$ cat config.mk
export PLATFORM = ihp-sg13g2
export DESIGN_NAME = pipeline_fetch_unit
export DESIGN_NICKNAME = d
export VERILOG_FILES = /design/src/rtl/pipeline_pkg.sv /design/src/rtl/fetch_wait_counter.sv /design/src/rtl/pipeline_fetch_unit.sv
export SDC_FILE = /design/constraint.sdc
export NUM_CORES = 1
export LEC_CHECK = 0
export BUFFER_PORTS_ARGS = -buffer_cell sg13g2_buf_4
export CORE_ASPECT_RATIO = 0.75
export CORE_UTILIZATION = 41
export DETAILED_ROUTE_END_ITERATION = 10
export GPL_TIMING_DRIVEN = 1
export PLACE_DENSITY = 0.6
export SETUP_SLACK_MARGIN = 0.15
export SLEW_MARGIN = 30
export SYNTH_ARGS = -nofsm -noshare
export SYNTH_HDL_FRONTEND = slang
export SYNTH_SLANG_ARGS = --single-unit
$ cat constraint.sdc
create_clock -name clk -period 1.7 [get_ports clk]
set_input_delay 0.085 -clock clk [delete_from_list [all_inputs] [get_ports clk]]
set_output_delay 0.085 -clock clk [all_outputs]
set_load 0.005 [all_outputs]
$ cat src/rtl/pipeline_pkg.sv
// Shared types and constants for the instruction fetch stage.
// Fetch FSM encoding, bus widths and the bubble instruction word.
package pipeline_pkg;

    localparam int INSTR_W = 32;
    localparam int ADDR_W  = 64;

    localparam logic [INSTR_W-1:0] NOP_WORD = 32'hD503201F;

    typedef enum logic [2:0] {
        ST_IDLE  = 3'd0,
        ST_FETCH = 3'd1,
        ST_WAIT  = 3'd2,
        ST_HOLD  = 3'd3,
        ST_DRAIN = 3'd4,
        ST_FAULT = 3'd5
    } fetch_state_t;

    function automatic logic is_aligned(input logic [ADDR_W-1:0] addr);
        return addr[1:0] == 2'b00;
    endfunction

endpackage

$ cat src/rtl/fetch_wait_counter.sv
// Counts memory wait-state cycles for an outstanding fetch.
// term goes high once the count equals TIMEOUT.
module fetch_wait_counter #(
    parameter int TIMEOUT = 16
) (
    input  logic clk,
    input  logic reset,
    input  logic clear,
    input  logic enable,
    output logic term
);

    localparam logic [7:0] TC = TIMEOUT[7:0];

    logic [7:0] count;

    // Saturating up-counter; clear wins over enable.
    always_ff @(posedge clk) begin
        if (reset || clear) begin
            count <= 8'd0;
        end else if (enable && count != 8'hFF) begin
            count <= count + 8'd1;
        end
    end

    assign term = (count == TC);

endmodule

$ cat src/rtl/pipeline_fetch_unit.sv
// Instruction fetch stage: PC -> imem read -> IF/ID register.
// Absorbs wait states and decode stalls, handles flush and timeout.
module pipeline_fetch_unit #(
    parameter int TIMEOUT = 16,
    parameter logic [31:0] NOP_WORD = pipeline_pkg::NOP_WORD
) (
    input  logic        clk,
    input  logic        reset,
    input  logic [63:0] PC,
    input  logic        stall,
    input  logic        flush,
    output logic        imem_req,
    output logic [63:0] imem_addr,
    input  logic        imem_ready,
    input  logic [31:0] imem_rdata,
    output logic [31:0] instruction,
    output logic [63:0] instr_pc,
    output logic        instr_valid,
    output logic        fetch_busy,
    output logic        misalign,
    output logic        fetch_fault
);

    import pipeline_pkg::*;

    fetch_state_t state;
    fetch_state_t state_nx;

    logic [63:0] req_pc;
    logic [31:0] hold_instr;
    logic [63:0] hold_pc;

    logic aligned;
    logic in_fetch;
    logic in_wait;
    logic in_drain;
    logic capture;
    logic wait_fail;
    logic cnt_run;
    logic wait_tc;
    logic [63:0] cap_pc;

    assign aligned  = is_aligned(PC);
    assign in_fetch = (state == ST_FETCH);
    assign in_wait  = (state == ST_WAIT);
    assign in_drain = (state == ST_DRAIN);

    // Data accepted from memory this cycle (drain data is discarded).
    assign capture = imem_ready
                   && ((in_fetch && aligned) || in_wait);

    // Outstanding request ran out of time without data.
    assign wait_fail = (in_wait || in_drain)
                     && !imem_ready && wait_tc;

    assign cap_pc = in_fetch ? PC : req_pc;

    assign imem_req = (in_fetch && aligned)
                    || in_wait || in_drain;

    assign imem_addr = in_fetch ? PC : req_pc;

    assign fetch_busy = !(in_fetch && aligned && imem_ready);

    // Counter runs only while a request is parked in WAIT/DRAIN.
    assign cnt_run = (state_nx == ST_WAIT)
                   || (state_nx == ST_DRAIN);

    fetch_wait_counter #(
        .TIMEOUT(TIMEOUT)
    ) u_wait_cnt (
        .clk   (clk),
        .reset (reset),
        .clear (!cnt_run),
        .enable(cnt_run),
        .term  (wait_tc)
    );

    // Next-state decode for the fetch FSM.
    always_comb begin
        state_nx = state;
        unique case (state)
            ST_IDLE: begin
                state_nx = ST_FETCH;
            end
            ST_FETCH: begin
                if (!aligned) begin
                    state_nx = ST_FETCH;
                end else if (flush) begin
                    state_nx = ST_FETCH;
                end else if (imem_ready) begin
                    state_nx = stall ? ST_HOLD : ST_FETCH;
                end else begin
                    state_nx = ST_WAIT;
                end
            end
            ST_WAIT: begin
                if (imem_ready) begin
                    if (flush)
                        state_nx = ST_FETCH;
                    else
                        state_nx = stall ? ST_HOLD : ST_FETCH;
                end else if (wait_tc) begin
                    state_nx = ST_FAULT;
                end else if (flush) begin
                    state_nx = ST_DRAIN;
                end
            end
            ST_DRAIN: begin
                if (imem_ready)
                    state_nx = ST_FETCH;
                else if (wait_tc)
                    state_nx = ST_FAULT;
            end
            ST_HOLD: begin
                if (flush || !stall)
                    state_nx = ST_FETCH;
            end
            ST_FAULT: begin
                state_nx = ST_FAULT;
            end
            default: begin
                state_nx = ST_IDLE;
            end
        endcase
    end

    // State register and latched request address.
    always_ff @(posedge clk) begin
        if (reset) begin
            state  <= ST_IDLE;
            req_pc <= '0;
        end else begin
            state <= state_nx;
            if (in_fetch && aligned)
                req_pc <= PC;
        end
    end

    // IF/ID register, hold buffer and status flags.
    always_ff @(posedge clk) begin
        if (reset) begin
            instruction <= NOP_WORD;
            instr_pc    <= '0;
            instr_valid <= 1'b0;
            misalign    <= 1'b0;
            fetch_fault <= 1'b0;
            hold_instr  <= NOP_WORD;
            hold_pc     <= '0;
        end else begin
            misalign <= in_fetch && !aligned;
            if (wait_fail)
                fetch_fault <= 1'b1;

            if (flush) begin
                instruction <= NOP_WORD;
                instr_pc    <= '0;
                instr_valid <= 1'b0;
                hold_instr  <= NOP_WORD;
                hold_pc     <= '0;
            end else if (wait_fail) begin
                instruction <= NOP_WORD;
                instr_valid <= 1'b0;
            end else if (in_fetch && !aligned) begin
                if (!stall) begin
                    instruction <= NOP_WORD;
                    instr_valid <= 1'b0;
                end
            end else if (capture) begin
                if (stall) begin
                    hold_instr <= imem_rdata;
                    hold_pc    <= cap_pc;
                end else begin
                    instruction <= imem_rdata;
                    instr_pc    <= cap_pc;
                    instr_valid <= 1'b1;
                end
            end else if (state == ST_HOLD && !stall) begin
                instruction <= hold_instr;
                instr_pc    <= hold_pc;
                instr_valid <= 1'b1;
            end
        end
    end

endmodule

$ cat ihp-sg13g2_excerpts/config.mk
# Excerpt of ihp-sg13g2/config.mk
# The design's config.mk overrides what is set with ?=.
export DONT_USE_CELLS += \
sg13g2_lgcp_1 \
sg13g2_sighold \
sg13g2_slgcp_1 \
sg13g2_dfrbp_2
export MIN_ROUTING_LAYER    ?= Metal2
export MAX_ROUTING_LAYER    ?= Metal5
$ cat ihp-sg13g2_excerpts/tech.lef
# Excerpt of ihp-sg13g2/lef/sg13g2_tech.lef
LAYER Metal1
  TYPE ROUTING ;
  DIRECTION HORIZONTAL ;
  PITCH 0.42 ;
  WIDTH 0.16 ;
END Metal1
LAYER Metal2
  TYPE ROUTING ;
  DIRECTION VERTICAL ;
  PITCH 0.48 ;
  WIDTH 0.20 ;
END Metal2
LAYER Metal3
  TYPE ROUTING ;
  DIRECTION HORIZONTAL ;
  PITCH 0.42 ;
  WIDTH 0.20 ;
END Metal3
LAYER Metal4
  TYPE ROUTING ;
  DIRECTION VERTICAL ;
  PITCH 0.48 ;
  WIDTH 0.20 ;
END Metal4
LAYER Metal5
  TYPE ROUTING ;
  DIRECTION HORIZONTAL ;
  PITCH 0.42 ;
  WIDTH 0.20 ;
END Metal5
# Excerpt of ihp-sg13g2/lef/sg13g2_stdcell.lef
SITE CoreSite
  CLASS CORE ;
  SIZE 0.48 BY 3.78 ;
END CoreSite
$ cat ihp-sg13g2_excerpts/setRC.tcl
# Excerpt of ihp-sg13g2/setRC.tcl
# kohm/um and pF/um, for estimates until the routed wires are extracted.
set_layer_rc -layer Metal2 -resistance 2.53519E-03 -capacitance 1.69121E-04
set_layer_rc -layer Metal3 -resistance 1.54329E-03 -capacitance 1.82832E-04
set_layer_rc -layer Metal4 -resistance 6.31424E-04 -capacitance 1.66454E-04
set_layer_rc -layer Metal5 -resistance 6.84051E-04 -capacitance 8.57431E-05
set_wire_rc -signal -resistance 2.07259E-03 -capacitance 1.73072E-04
set_wire_rc -clock -resistance 2.48603E-03 -capacitance 1.44812E-04
$ cat ihp-sg13g2_excerpts/cells.lib
/* An excerpt, not the whole library; the values are those that the flow read. It holds, for a
   selection of cell families, the type with the most total area after synthesis (run 1). It also
   covers part of the worst setup path after layout (run 1). Some of that path's arcs have their
   delay table, in full. Further tables are examples, with their first few index points only. Other
   cells, attributes and tables are omitted. */
/* ihp-sg13g2/lib/sg13g2_stdcell_typ_1p20V_25C.lib */
library (sg13g2_stdcell_typ_1p20V_25C) {
  delay_model : table_lookup;
  capacitive_load_unit (1,pf);
  leakage_power_unit : "1pW";
  time_unit : "1ns";
  voltage_unit : "1V";
  nom_temperature : 25;
  nom_voltage : 1.2;
  operating_conditions (sg13g2_stdcell_typ_1p20V_25C) {
    process : 1;
    temperature : 25;
    voltage : 1.2;
  }
  lu_table_template (TIMING_DELAY_7x7ds1) {
    variable_1 : input_net_transition;
    variable_2 : total_output_net_capacitance;
  }
  power_lut_template (passive_POWER_7x1ds1) {
    variable_1 : input_transition_time;
  }
  cell (sg13g2_dfrbpq_1) {
    area : 48.9888;
    cell_leakage_power : 510.516;
    pin (Q) {
      direction : "output";
      function : "IQ";
      timing () {
        related_pin : "CLK";
        timing_sense : non_unate;
        timing_type : rising_edge;
        cell_fall (TIMING_DELAY_7x7ds1) {
          index_1 ("0.0186, 0.0966, 0.174, 0.3294, 0.6408, 1.263, 2.5074");
          index_2 ("0.001, 0.0234, 0.039, 0.0648, 0.108, 0.18, 0.3");
          values ( \
            "0.154285, 0.209118, 0.243731, 0.300859, 0.396453, 0.555453, 0.820278", \
            "0.191894, 0.246853, 0.281603, 0.338701, 0.434144, 0.593605, 0.857955", \
            "0.217177, 0.272107, 0.306819, 0.363899, 0.459339, 0.618299, 0.883161", \
            "0.253708, 0.308658, 0.343414, 0.400468, 0.495945, 0.654813, 0.919667", \
            "0.304544, 0.359502, 0.394272, 0.451322, 0.546755, 0.705678, 0.97054", \
            "0.373717, 0.428682, 0.463415, 0.520528, 0.615938, 0.774976, 1.03977", \
            "0.460282, 0.51517, 0.549932, 0.607023, 0.702482, 0.861511, 1.12629" \
          );
        }
      }
    }
    pin (CLK) {
      direction : "input";
      capacitance : 0.00276968;
      rise_capacitance : 0.00296935;
      fall_capacitance : 0.00253673;
      internal_power () {
        rise_power (passive_POWER_7x1ds1) {
          index_1 ("0.0186, 0.0966, 0.174");
          values ( \
            "0.0110468, 0.0106605, 0.0106869" \
          );
        }
      }
    }
    pin (D) {
      direction : "input";
      capacitance : 0.00141962;
      rise_capacitance : 0.00140953;
      fall_capacitance : 0.00142972;
    }
    pin (RESET_B) {
      direction : "input";
      capacitance : 0.00508666;
      rise_capacitance : 0.00509659;
      fall_capacitance : 0.00507838;
    }
    ff (IQ,IQN) {
      clear : "RESET_B'";
      clocked_on : "CLK";
      next_state : "D";
    }
  }
  cell (sg13g2_inv_4) {
    area : 10.8864;
    pin (Y) {
      direction : "output";
      function : "!(A)";
      timing () {
        related_pin : "A";
        timing_sense : negative_unate;
        timing_type : combinational;
        cell_fall (TIMING_DELAY_7x7ds1) {
          index_1 ("0.0186, 0.0966, 0.174, 0.3294, 0.6408, 1.263, 2.5074");
          index_2 ("0.001, 0.0936, 0.156, 0.2592, 0.432, 0.72, 1.2");
          values ( \
            "0.0162646, 0.0721143, 0.106943, 0.164463, 0.260761, 0.421334, 0.688736", \
            "0.0319803, 0.117677, 0.155566, 0.214491, 0.310953, 0.471342, 0.73874", \
            "0.0399339, 0.151627, 0.196367, 0.260684, 0.359729, 0.520436, 0.787565", \
            "0.0498548, 0.202455, 0.260076, 0.338028, 0.4494, 0.616963, 0.884761", \
            "0.0632911, 0.277363, 0.355427, 0.458509, 0.59727, 0.791468, 1.07765", \
            "0.0809626, 0.381209, 0.492814, 0.63427, 0.822692, 1.06998, 1.41155", \
            "0.10351, 0.516585, 0.67809, 0.883321, 1.14304, 1.48649, 1.93155" \
          );
        }
      }
    }
    pin (A) {
      direction : "input";
      capacitance : 0.0112211;
      rise_capacitance : 0.0114223;
      fall_capacitance : 0.0110198;
    }
  }
  cell (sg13g2_mux2_1) {
    area : 18.144;
    cell_leakage_power : 246.339;
    pin (X) {
      direction : "output";
      function : "(!S*A0)+(S*A1)";
    }
    pin (A0) {
      direction : "input";
      capacitance : 0.00278055;
      rise_capacitance : 0.00282301;
      fall_capacitance : 0.00273808;
    }
    pin (A1) {
      direction : "input";
      capacitance : 0.00288461;
      rise_capacitance : 0.0029269;
      fall_capacitance : 0.00284232;
    }
    pin (S) {
      direction : "input";
      capacitance : 0.00505031;
      rise_capacitance : 0.00509659;
      fall_capacitance : 0.00500403;
    }
  }
  cell (sg13g2_nand2_1) {
    area : 7.2576;
    cell_leakage_power : 81.2456;
    pin (Y) {
      direction : "output";
      function : "!(A*B)";
    }
    pin (A) {
      direction : "input";
      capacitance : 0.00288593;
      rise_capacitance : 0.00292764;
      fall_capacitance : 0.00284422;
    }
    pin (B) {
      direction : "input";
      capacitance : 0.00297812;
      rise_capacitance : 0.00309603;
      fall_capacitance : 0.0028602;
    }
  }
  cell (sg13g2_nor3_2) {
    area : 16.3296;
    pin (Y) {
      direction : "output";
      function : "!(A+B+C)";
      timing () {
        related_pin : "C";
        timing_sense : negative_unate;
        timing_type : combinational;
        cell_rise (TIMING_DELAY_7x7ds1) {
          index_1 ("0.0186, 0.0966, 0.174, 0.3294, 0.6408, 1.263, 2.5074");
          index_2 ("0.001, 0.0468, 0.078, 0.1296, 0.216, 0.36, 0.6");
          values ( \
            "0.0462979, 0.253526, 0.390759, 0.617562, 0.997037, 1.62928, 2.68308", \
            "0.0695274, 0.282839, 0.420789, 0.648393, 1.02916, 1.66096, 2.71514", \
            "0.0837911, 0.313448, 0.451341, 0.678827, 1.05892, 1.69223, 2.74592", \
            "0.103388, 0.372808, 0.514885, 0.74282, 1.1224, 1.75539, 2.80949", \
            "0.131708, 0.469908, 0.631673, 0.872589, 1.25616, 1.88833, 2.94145", \
            "0.171893, 0.606864, 0.806901, 1.08925, 1.50625, 2.1514, 3.20189", \
            "0.229713, 0.794729, 1.05377, 1.40776, 1.91268, 2.63493, 3.73142" \
          );
        }
      }
    }
    pin (A) {
      direction : "input";
      capacitance : 0.00575969;
      rise_capacitance : 0.00569391;
      fall_capacitance : 0.00582547;
    }
    pin (B) {
      direction : "input";
      capacitance : 0.0057518;
      rise_capacitance : 0.00575015;
      fall_capacitance : 0.00575344;
    }
    pin (C) {
      direction : "input";
      capacitance : 0.00557185;
      rise_capacitance : 0.00574315;
      fall_capacitance : 0.00540054;
    }
  }
}
## Yosys cells after proc, flatten, opt, wreduce, memory -nomap -nowiden

Index checks and enable logic that the tools add are counted.

| storage, ports and cells | value |
|---|---|
| register bits after elaboration | 270 |
| output and inout port bits | 165 |
| input port bits | 101 |

| cells by class | value |
|---|---|
| bitwise gates (word level) | 2 |
| muxes and demuxes | 26 |
| reductions and logical operators | 28 |
| add/subtract/negate cells | 1 |
| eq/ne operators | 11 |

Operator list:

| operator | count |
|---|---|
| 2-to-1 mux 64 bit | 4 |
| 2-to-1 mux 32 bit | 5 |
| 2-to-1 mux 3 bit | 6 |
| case mux 3 bit (6 select lines) | 1 |
| 2-to-1 mux 2 bit | 5 |
| == test 3 x 2 -> 1 bit, second input constant | 3 |
| == test 3 bit, second input constant | 3 |
| adder 8 x 1 -> 8 bit, second input constant | 1 |
| == test 8 x 5 -> 1 bit, second input constant | 1 |
| logical AND 1 bit | 8 |
| inequality test 8 bit, second input constant | 1 |
| AND reduction 4 bit | 2 |
| logical OR 1 bit | 6 |
| zero test 1 bit | 5 |
| 2-to-1 mux 1 bit | 5 |
| inequality test 2 bit, second input constant | 2 |
| == test 3 x 1 -> 1 bit, second input constant | 1 |
| zero test 3 bit | 1 |
| AND reduction 3 bit | 1 |
| nonzero test 3 bit | 1 |
| OR reduction 3 bit | 1 |
| zero test 2 bit | 1 |
| NOT 1 bit | 2 |
| nonzero test 2 bit | 1 |
| OR reduction 2 bit | 1 |

## Logic depth before layout (Yosys ltp)

Gate-level depths: netlist (run 1).

| depth | value |
|---|---|
| depth in word-level cells | 9 |
| mapped depth | 11 |
| depth with buffers taken out | 6 |

## Hierarchy

A second synthesis (run 1) with hierarchy kept.

| second synthesis, totals | value |
|---|---|
| cells, all modules | 1,319 |
| area, all modules | 24,241.6 um^2 |

Modules (own cells, without submodules):

| module | times used | area an instance (um^2) | cells an instance |
|---|---|---|---|
| pipeline_fetch_unit | 1 | 23,446.9 | 1,270 |
| fetch_wait_counter | 1 | 794.7 | 49 |

## Worst setup path after synthesis (run 1)

OpenSTA, ideal clock, no wires.

| timing | value |
|---|---|
| path kind | register to register |
| start point | reg state[1] |
| end point | reg instr_pc[10] |
| data required time | 1.581 ns |
| setup time | 0.119 ns |
| setup slack | 0.500 ns |
| arrival | 1.081 ns |
| cell stages (with the launch flop) | 11 |
| cells stage by stage | dfrbpq_1 -> buf_4 -> nand2b_1 -> nor3_2 -> buf_4 -> inv_4 -> nand2_2 -> buf_8 -> buf_8 -> mux2_1 -> a21o_1 |

| on the way | value |
|---|---|
| cells in the longest elaborated chain, start to end | 6 |

RTL lines:

| item | RTL line | text |
|---|---|---|
| start: declaration | pipeline_fetch_unit.sv:26 | `fetch_state_t state;` |
| start signal: assignment | pipeline_fetch_unit.sv:134 | `state <= state_nx;` |
| == test 3 x 1 -> 1 bit, or another cell as far along | pipeline_fetch_unit.sv:44 | `assign in_fetch = (state == ST_FETCH);` |
| logical AND 1 bit or logical OR 1 bit (tied branches) | pipeline_fetch_unit.sv:50, pipeline_fetch_unit.sv:53 |  |
| logical OR 1 bit or logical AND 1 bit (tied branches) | pipeline_fetch_unit.sv:50, pipeline_fetch_unit.sv:54 |  |
| logical AND 1 bit (on tied branches) | pipeline_fetch_unit.sv:50, pipeline_fetch_unit.sv:54 |  |
| inequality test 2 bit (no line), or another cell as far along | n/a |  |
| AND reduction 4 bit (no line) | n/a |  |
| end signal: assignment | pipeline_fetch_unit.sv:175 | `instr_pc <= cap_pc;` |
| end signal: assignment | pipeline_fetch_unit.sv:180 | `instr_pc <= hold_pc;` |
| end: declaration | pipeline_fetch_unit.sv:17 | `output logic [63:0] instr_pc,` |

Several ways; a longest one is shown, not always the timed one. The select of a mux whose other input is x is not followed.
A chain may end at the register's enable or synchronous reset.

## Worst setup path after layout (run 1)

| timing | value |
|---|---|
| start point | reg state[2] |
| end point | out fetch_busy |

| on the way | value |
|---|---|
| cells in the longest elaborated chain, start to end | 4 |

RTL lines:

| item | RTL line | text |
|---|---|---|
| == test 3 x 1 -> 1 bit | pipeline_fetch_unit.sv:44 |  |
| logical AND 1 bit (2 in a row) | pipeline_fetch_unit.sv:63 | `assign fetch_busy = !(in_fetch && aligned && imem_ready);` |
| zero test 1 bit | pipeline_fetch_unit.sv:63 |  |
| end: declaration | pipeline_fetch_unit.sv:19 | `output logic fetch_busy,` |

Every way passes these cells.

## Cells and area after synthesis (run 1), for the excerpt's cell types

Instances and area:

| cell type | count | area (um^2) |
|---|---|---|
| dfrbpq_1 | 270 | 13,227.0 |
| mux2_1 | 129 | 2,340.6 |
| nand2_1 | 214 | 1,553.1 |
| nor3_2 | 3 | 49.0 |
| inv_4 | 1 | 10.9 |
| types not in the excerpt (34) | 771 | 7,736.6 |
| all cells | 1,388 | 24,917.1 |

## Cell delays on the worst setup path of the routed design (run 1)

With extracted wires. A load is pins plus wire; the timer also models wire resistance, so a delay can differ from the table's value at that load.

| start of the path | value |
|---|---|
| path kind | register to output |
| clock arrival at the launching flip-flop | 0.2624 ns |

Arc by arc:

| cell type | pins | transitions | wire delay to the input (ns) | input transition (ns) | output load (pF) | cell delay (ns) | output arrival (ns) |
|---|---|---|---|---|---|---|---|
| dfrbpq_1 | CLK->Q | rise->fall | 0.0000 | 0.0250 | 0.0308 | 0.2282 | 0.4907 |
| nand2b_1 | A_N->Y | fall->fall | 0.0006 | 0.0998 | 0.0156 | 0.1585 | 0.6498 |
| nor3_2 | C->Y | fall->rise | 0.0001 | 0.1021 | 0.0161 | 0.1413 | 0.7912 |
| inv_4 | A->Y | rise->fall | 0.0002 | 0.1399 | 0.0323 | 0.0702 | 0.8615 |
| buf_1 | A->X | fall->fall | 0.0003 | 0.0505 | 0.0362 | 0.1502 | 1.0120 |
| buf_2 | A->X | fall->fall | 0.0007 | 0.1176 | 0.0247 | 0.1365 | 1.1492 |
| buf_2 | A->X | fall->fall | 0.0002 | 0.0517 | 0.0360 | 0.1235 | 1.2729 |
| buf_4 | A->X | fall->fall | 0.0007 | 0.0675 | 0.0122 | 0.0937 | 1.3672 |

| at the end point | value |
|---|---|
| arrival | 1.3674 ns |
| data required time | 1.6150 ns |
| setup slack | 0.2476 ns |

==> impl_metrics.tcl, run 1 <==
set metrics [dict create \
    outcome "finished, final reports clean" \
    die_y_um 248 \
    rsz0062_at_grt "yes" \
    nets 2230 \
    period_share 0.854 \
    worst-endpoint-required_ns 1.62 \
    clockRootBuffer "buf_16" \
    fin_skew_ns 0.00497 \
    synthToLayoutAreaGrowth_pct 39.8 \
    synth_cells 1388 \
    clk_pin_slew_ns 0.03 \
    antennaDiodeCount 0 \
    grt_pass1_vias 12500 \
    min_period_ns 1.45 \
    gr-total-overflow 0 \
    ys_warn_count 1 \
    cp-end-kind "primary output" \
    rr_worst_depth 9 \
    track_usage 0.0935 \
    cts_max_level 3 \
    layout_commonest_cell "buf_4" \
    min_path_type "input port to flip-flop" \
    via_count 11600 \
    cp.arrival_ns 1.37 \
    drt_pre_antenna_iters 4 \
    drt-initial-drc-count 516 \
    synth.avg_cell_area_um2 18.0 \
    slew_viol_final 0 \
    port_buffers 265 \
    drv_cap 0 \
    layout_common_cells "buf_4, dfrbpq_1, tiehi, nand2_1, nor2_1" \
    reg2reg_slack_ns 0.25 \
    pin_count 266 \
    whs_path_depth 3 \
    p_total_mw 15.9 \
    hold_viol_final 0 \
    p_per_area_nw_per_um2 457 \
    grt_antenna_before_repair 0 \
    holdPathEnd "hold_instr[30]" \
    cts_inserted_buffers 43 \
    crit_path_max_fanout 8 \
    worstSetupPathType "flip-flop to primary output" \
    max_freq_ghz 0.689 \
    finalSetupViolCount 0 \
    setup_ws_ns 0.248 \
    yosysUniqueCellTypes 39 \
    cts_max_path_buffers 3 \
    fin_util 0.579 \
    tightest_slew_ns 0.300 \
    drv_fanout 0 \
    core_area_um2 60200 \
    taps 0 \
    die_w_um 320 \
    drive_above_1_share 0.191 \
    dp_slack_ns 0.0329 \
    cts_tree "built" \
    antenna_left 0 \
    via_per_inst 5.43 \
    p_leak_nw 1840 \
    clock_latency_ns 0.27 \
    reg2reg_to "instruction[20]" \
    syn-cell-area_um2 24900 \
    ys_ff_latch 270 \
    finalSetupTns_ns 0 \
    die-area_um2 79400 \
    initial_core_util 0.414 \
    worst_hold_startpoint "imem_rdata[30]" \
    rr_startpoint "state[2]" \
    grt_start_max_net_pins 9 \
    routed_wl_um 57200 \
    grt_pass1_wl_um 87700 \
    seq_area_frac_synth 0.531 \
    cts_sinks 270 \
    num_rows 56 \
    start_kind "flip-flop" \
    maxSlewHeadroom 0.880 \
    gp_congestion 0.528 \
    irDropWorstVdd_mv 8.24 \
    wl_per_cell_um 26.8 \
    dp_hpwl_um 44400 \
    drc 0 \
]
kinds of logic after synthesis:
group | after synthesis | share of synthesized area
compound gates | 257 | 0.109
xor+xnor | 2 | 0.00117
buf+inv | 134 | 0.0604
flops | 270 | 0.531
mux | 129 | 0.0939
other cells | 1 | 0.000291
simple gates | 595 | 0.205
cell usage after synthesis:
cell | number | area share
a21o_1 | 99 | 0.050
a21oi_1 | 111 | 0.040
a21oi_2 | 2 | 0.0012
a221oi_1 | 1 | 0.00058
a22oi_1 | 1 | 0.00044
and2_1 | 4 | 0.0015
and3_1 | 71 | 0.036
and4_1 | 2 | 0.0012
and4_2 | 1 | 0.00066
buf_1 | 50 | 0.015
buf_16 | 1 | 0.0018
buf_2 | 36 | 0.013
buf_4 | 22 | 0.013
buf_8 | 17 | 0.016
dfrbpq_1 | 270 | 0.53
inv_1 | 7 | 0.0015
inv_4 | 1 | 0.00044
mux2_1 | 129 | 0.094
nand2_1 | 214 | 0.062
nand2_2 | 3 | 0.0013
nand2b_1 | 15 | 0.0055
nand2b_2 | 1 | 0.00058
nand3_1 | 59 | 0.021
nand3b_1 | 1 | 0.00051
nand4_1 | 2 | 0.00087
nor2_1 | 139 | 0.040
nor2_2 | 1 | 0.00044
nor2b_1 | 4 | 0.0015
nor3_1 | 67 | 0.024
nor3_2 | 3 | 0.0020
nor4_1 | 1 | 0.00044
nor4_2 | 1 | 0.00087
o21ai_1 | 43 | 0.016
or2_1 | 3 | 0.0011
or2_2 | 1 | 0.00044
or3_1 | 1 | 0.00051
or4_1 | 1 | 0.00058
tiehi | 1 | 0.00029
xnor2_1 | 2 | 0.0012
metal layers:
layer	part of all wire	vias up	track usage	routed length, um
Metal1	-	6182	-	-
Metal4	0.0098	0	0.000922	559
Metal5	0	-	0	0
Metal2	0.52	5299	0.217	29600
Metal3	0.47	103	0.161	27100
critical path: stages, from the launching register on:
cell,delay [ns]
dfrbpq_1,0.23
nand2b_1,0.16
nor3_2,0.14
inv_4,0.07
buf_1,0.15
buf_2,0.14
buf_2,0.12
buf_4,0.09
power by group:
part	internal, mW	switching [mW]	total [mW]
clock	4.19	2.04	6.23
combinational	0.543	0.499	1.04
sequential	8.61	0.0218	8.63
total	13.3	2.56	15.9
stage by stage:
stage,cells,hold WS (ns),area (um2)
floorplan,1657,0.191,26900
global placement,1986,0.259,31000
detailed placement,1986,0.262,31000
CTS,2130,0.00332,34700
global route,2134,0.00259,34800
finish,2134,0.0347,34800
sequential cells by signal (all words and copies together), names as in the netlist:
signal and count:
hold_pc 64, instr_pc 64, req_pc 64, hold_instr 32, instruction 32, u_wait_cnt.count 8, state 3, fetch_fault 1
instr_valid 1, misalign 1
worst max-delay path by stage:
stage          startpoint  slack, ns            to
4_1_cts          state[2]       0.17    fetch_busy
6_report         state[2]       0.25    fetch_busy
3_3_place_gp     state[1]       0.12  instr_pc[17]
5_1_grt          state[2]       0.13    fetch_busy
2_1_floorplan    state[1]       0.50  instr_pc[10]
3_5_place_dp     state[1]       0.03  instr_pc[17]
what timing repair did:
action                                 CTS  global route
setup endpoints to repair               89           120
endpoints found under the hold margin   86             1
pin swaps                                3             3
hold buffers                            87             1
setup buffers                            7             3
resized for setup                        2            33
cell type report:
| type | count | area (um2) |
|---|---|---|
| clock inverter | 1 | 7.26 |
| multi-input combinational | 983 | 10200 |
| inverter | 8 | 49.0 |
| clock buffer | 49 | 2220 |
| fill | 3162 | 25300 |
| timing repair buffer | 553 | 7180 |
| sequential | 270 | 13200 |
| tie | 270 | 1960 |
No activity file was read; power rests on OpenSTA's default activity.
==> inputs of run 2 (changes only) <==
REMOVE_ABC_BUFFERS = 1   (was unset)
==> run 2 against run 1 <==
Net effect:
- sequential cell count is the same
- clock-buffer cell count unchanged
- register-to-register slack barely moved
- combinational power barely moved
- sequential share of layout area is 0.069 points lower
- cell area grew 0.22%
- final cell count grew 0.14%
- worst hold slack got worse by 0.0013 ns
- via count is 0.42% lower
- highest routed layer is now Metal5
==> impl_metrics.tcl, run 2 (synthesis results as in run 1) <==
set metrics [dict create \
    outcome "finished, final reports clean" \
    fill_cells 3166 \
    dpl_cell_area_um2 31000 \
    crit_path_max_fanout 8 \
    reg2reg_slack_ns 0.26 \
    clk_pin_slew_ns 0.03 \
    wl_metal3_um 25900 \
    finalSetupViolCount 0 \
    cts_inserted_buffers 43 \
    grt_antenna_before_repair 0 \
    die_w_um 320 \
    taps 0 \
    rr_worst_depth 9 \
    cp-end-kind "primary output" \
    num_rows 56 \
    via_per_inst 5.40 \
    antenna_left 0 \
    reg.largest.list "hold_pc x64, instr_pc x64, req_pc x64" \
    rr_startpoint "state[1]" \
    cts_sinks 270 \
    grt_start_max_net_pins 9 \
    drv_cap 0 \
    clockRootBuffer "buf_16" \
    wl_metal2_um 30300 \
    initial_core_util 0.414 \
    cts_max_level 3 \
    grt_pass1_wl_um 87200 \
    worst-endpoint-required_ns 1.62 \
    via_count 11500 \
    drive_above_1_share 0.189 \
    min_period_ns 1.46 \
    drc 0 \
    worstSetupPathType "flip-flop to primary output" \
    whs_path_depth 3 \
    cts_max_path_buffers 3 \
    wl_metal4_um 413 \
    core_area_um2 60200 \
    design_area_um2 34900 \
    die-area_um2 79400 \
    reg2reg_to "instr_pc[47]" \
    maxSlewHeadroom 0.832 \
    layout_commonest_cell "buf_4" \
    rsz0062_at_grt "no" \
    port_buffers 265 \
    layout_common_cells "buf_4, tiehi, dfrbpq_1, nand2_1, nor2_1" \
    track_usage 0.0924 \
    cp_slowest_cell "dfrbpq_2" \
    irDropWorstVdd_mv 12.2 \
    drv_fanout 0 \
    p_leak_nw 1840 \
    critPathMaxStageDelay_ns 0.22 \
    wl_per_cell_um 26.5 \
    drt-initial-drc-count 541 \
    path_cells "nand2b_2, nor2_2, buf_8, buf_4, buf_8, mux2_1, buf_4" \
    slew_viol_final 0 \
    grt_pass1_vias 12500 \
    cts_tree "built" \
    p_per_area_nw_per_um2 455 \
    start_kind "flip-flop" \
    period_share 0.862 \
    nets 2233 \
    max_freq_ghz 0.683 \
    routed_wl_um 56600 \
    die_y_um 248 \
    antennaDiodeCount 0 \
    gp_congestion 0.548 \
    clock_latency_ns 0.27 \
    dp_hpwl_um 45000 \
    fin_skew_ns 0.00588 \
    gr-total-overflow 0 \
    cp.arrival_ns 1.38 \
    holdPathEnd "hold_instr[30]" \
    synthToLayoutAreaGrowth_pct 40.1 \
    finalSetupTns_ns 0 \
    drt_pre_antenna_iters 4 \
    pin_count 266 \
    hold_viol_final 0 \
    worst_hold_startpoint "imem_rdata[30]" \
    tightest_slew_ns 0.420 \
    min_path_type "input port to flip-flop" \
]
==> run 2: timing repair <==
| item | in CTS | in global routing |
|---|---|---|
| pin swaps | 2 | 4 |
| endpoints found under the setup margin | 83 | 91 |
| hold buffers | 93 | 0 |
| resized for setup | 10 | 22 |
| cloned | 0 | 0 |
| hold endpoints to repair | 93 | 0 |
| setup buffers | 2 | 5 |
==> run 2: through the flow <==
stage / setup slack [ns] / utilization / total power, mW / std cells / hold WS (ns)
4_1_cts: 0.161 / 0.579 / 15.9 / 2132 / 0.00361
2_1_floorplan: -1.96 / - / 9.09 / 1531 / 0.138
3_5_place_dp: 0.113 / 0.515 / 9.60 / 1987 / 0.265
5_1_grt: 0.152 / 0.580 / 16.3 / 2137 / 0.0153
6_report: 0.235 / 0.580 / 15.9 / 2137 / 0.0334
3_3_place_gp: 0.150 / 0.515 / 9.59 / 1987 / 0.259
==> run 2: per-layer routing <==
layer   part of all wire  track usage
Metal5           0.00046            0
Metal4            0.0073            0
Metal2              0.53        0.221
Metal3              0.46        0.154
==> run 2: worst max path at each step <==
stage	startpoint	to	slack, ns	cells past startpoint
after floorplan	state[2]	hold_instr[0]	-1.96	5
after global placement	state[1]	instruction[25]	0.15	8
after detailed placement	state[1]	instr_pc[54]	0.11	7
after CTS	state[2]	imem_addr[40]	0.16	6
after global routing	state[1]	imem_addr[59]	0.15	7
final	state[1]	imem_addr[24]	0.24	7
==> run 2: final cells by class <==
type,count,area [um2],area share
tie,270,1960,0.0561
timing repair buffer,556,7240,0.207
clock buffer,49,2220,0.0637
clock inverter,1,7.26,0.000208
inverter,8,49.0,0.00140
sequential,270,13200,0.379
multi-input combinational,983,10200,0.292
==> run 2: where the power goes <==
group / switching (mW) / internal (mW) / total (mW)
combinational: 0.500 / 0.550 / 1.05
clock: 2.00 / 4.19 / 6.20
sequential: 0.0222 / 8.61 / 8.63
total: 2.53 / 13.3 / 15.9
==> run 2: worst max-delay path, delay by kind of cell, from the launching register on <==
kind                   cells  cell delay, ns
flip-flops                 1            0.22
buffers and inverters      4            0.42
AND/OR/NAND/NOR            2            0.26
multiplexers               1            0.21
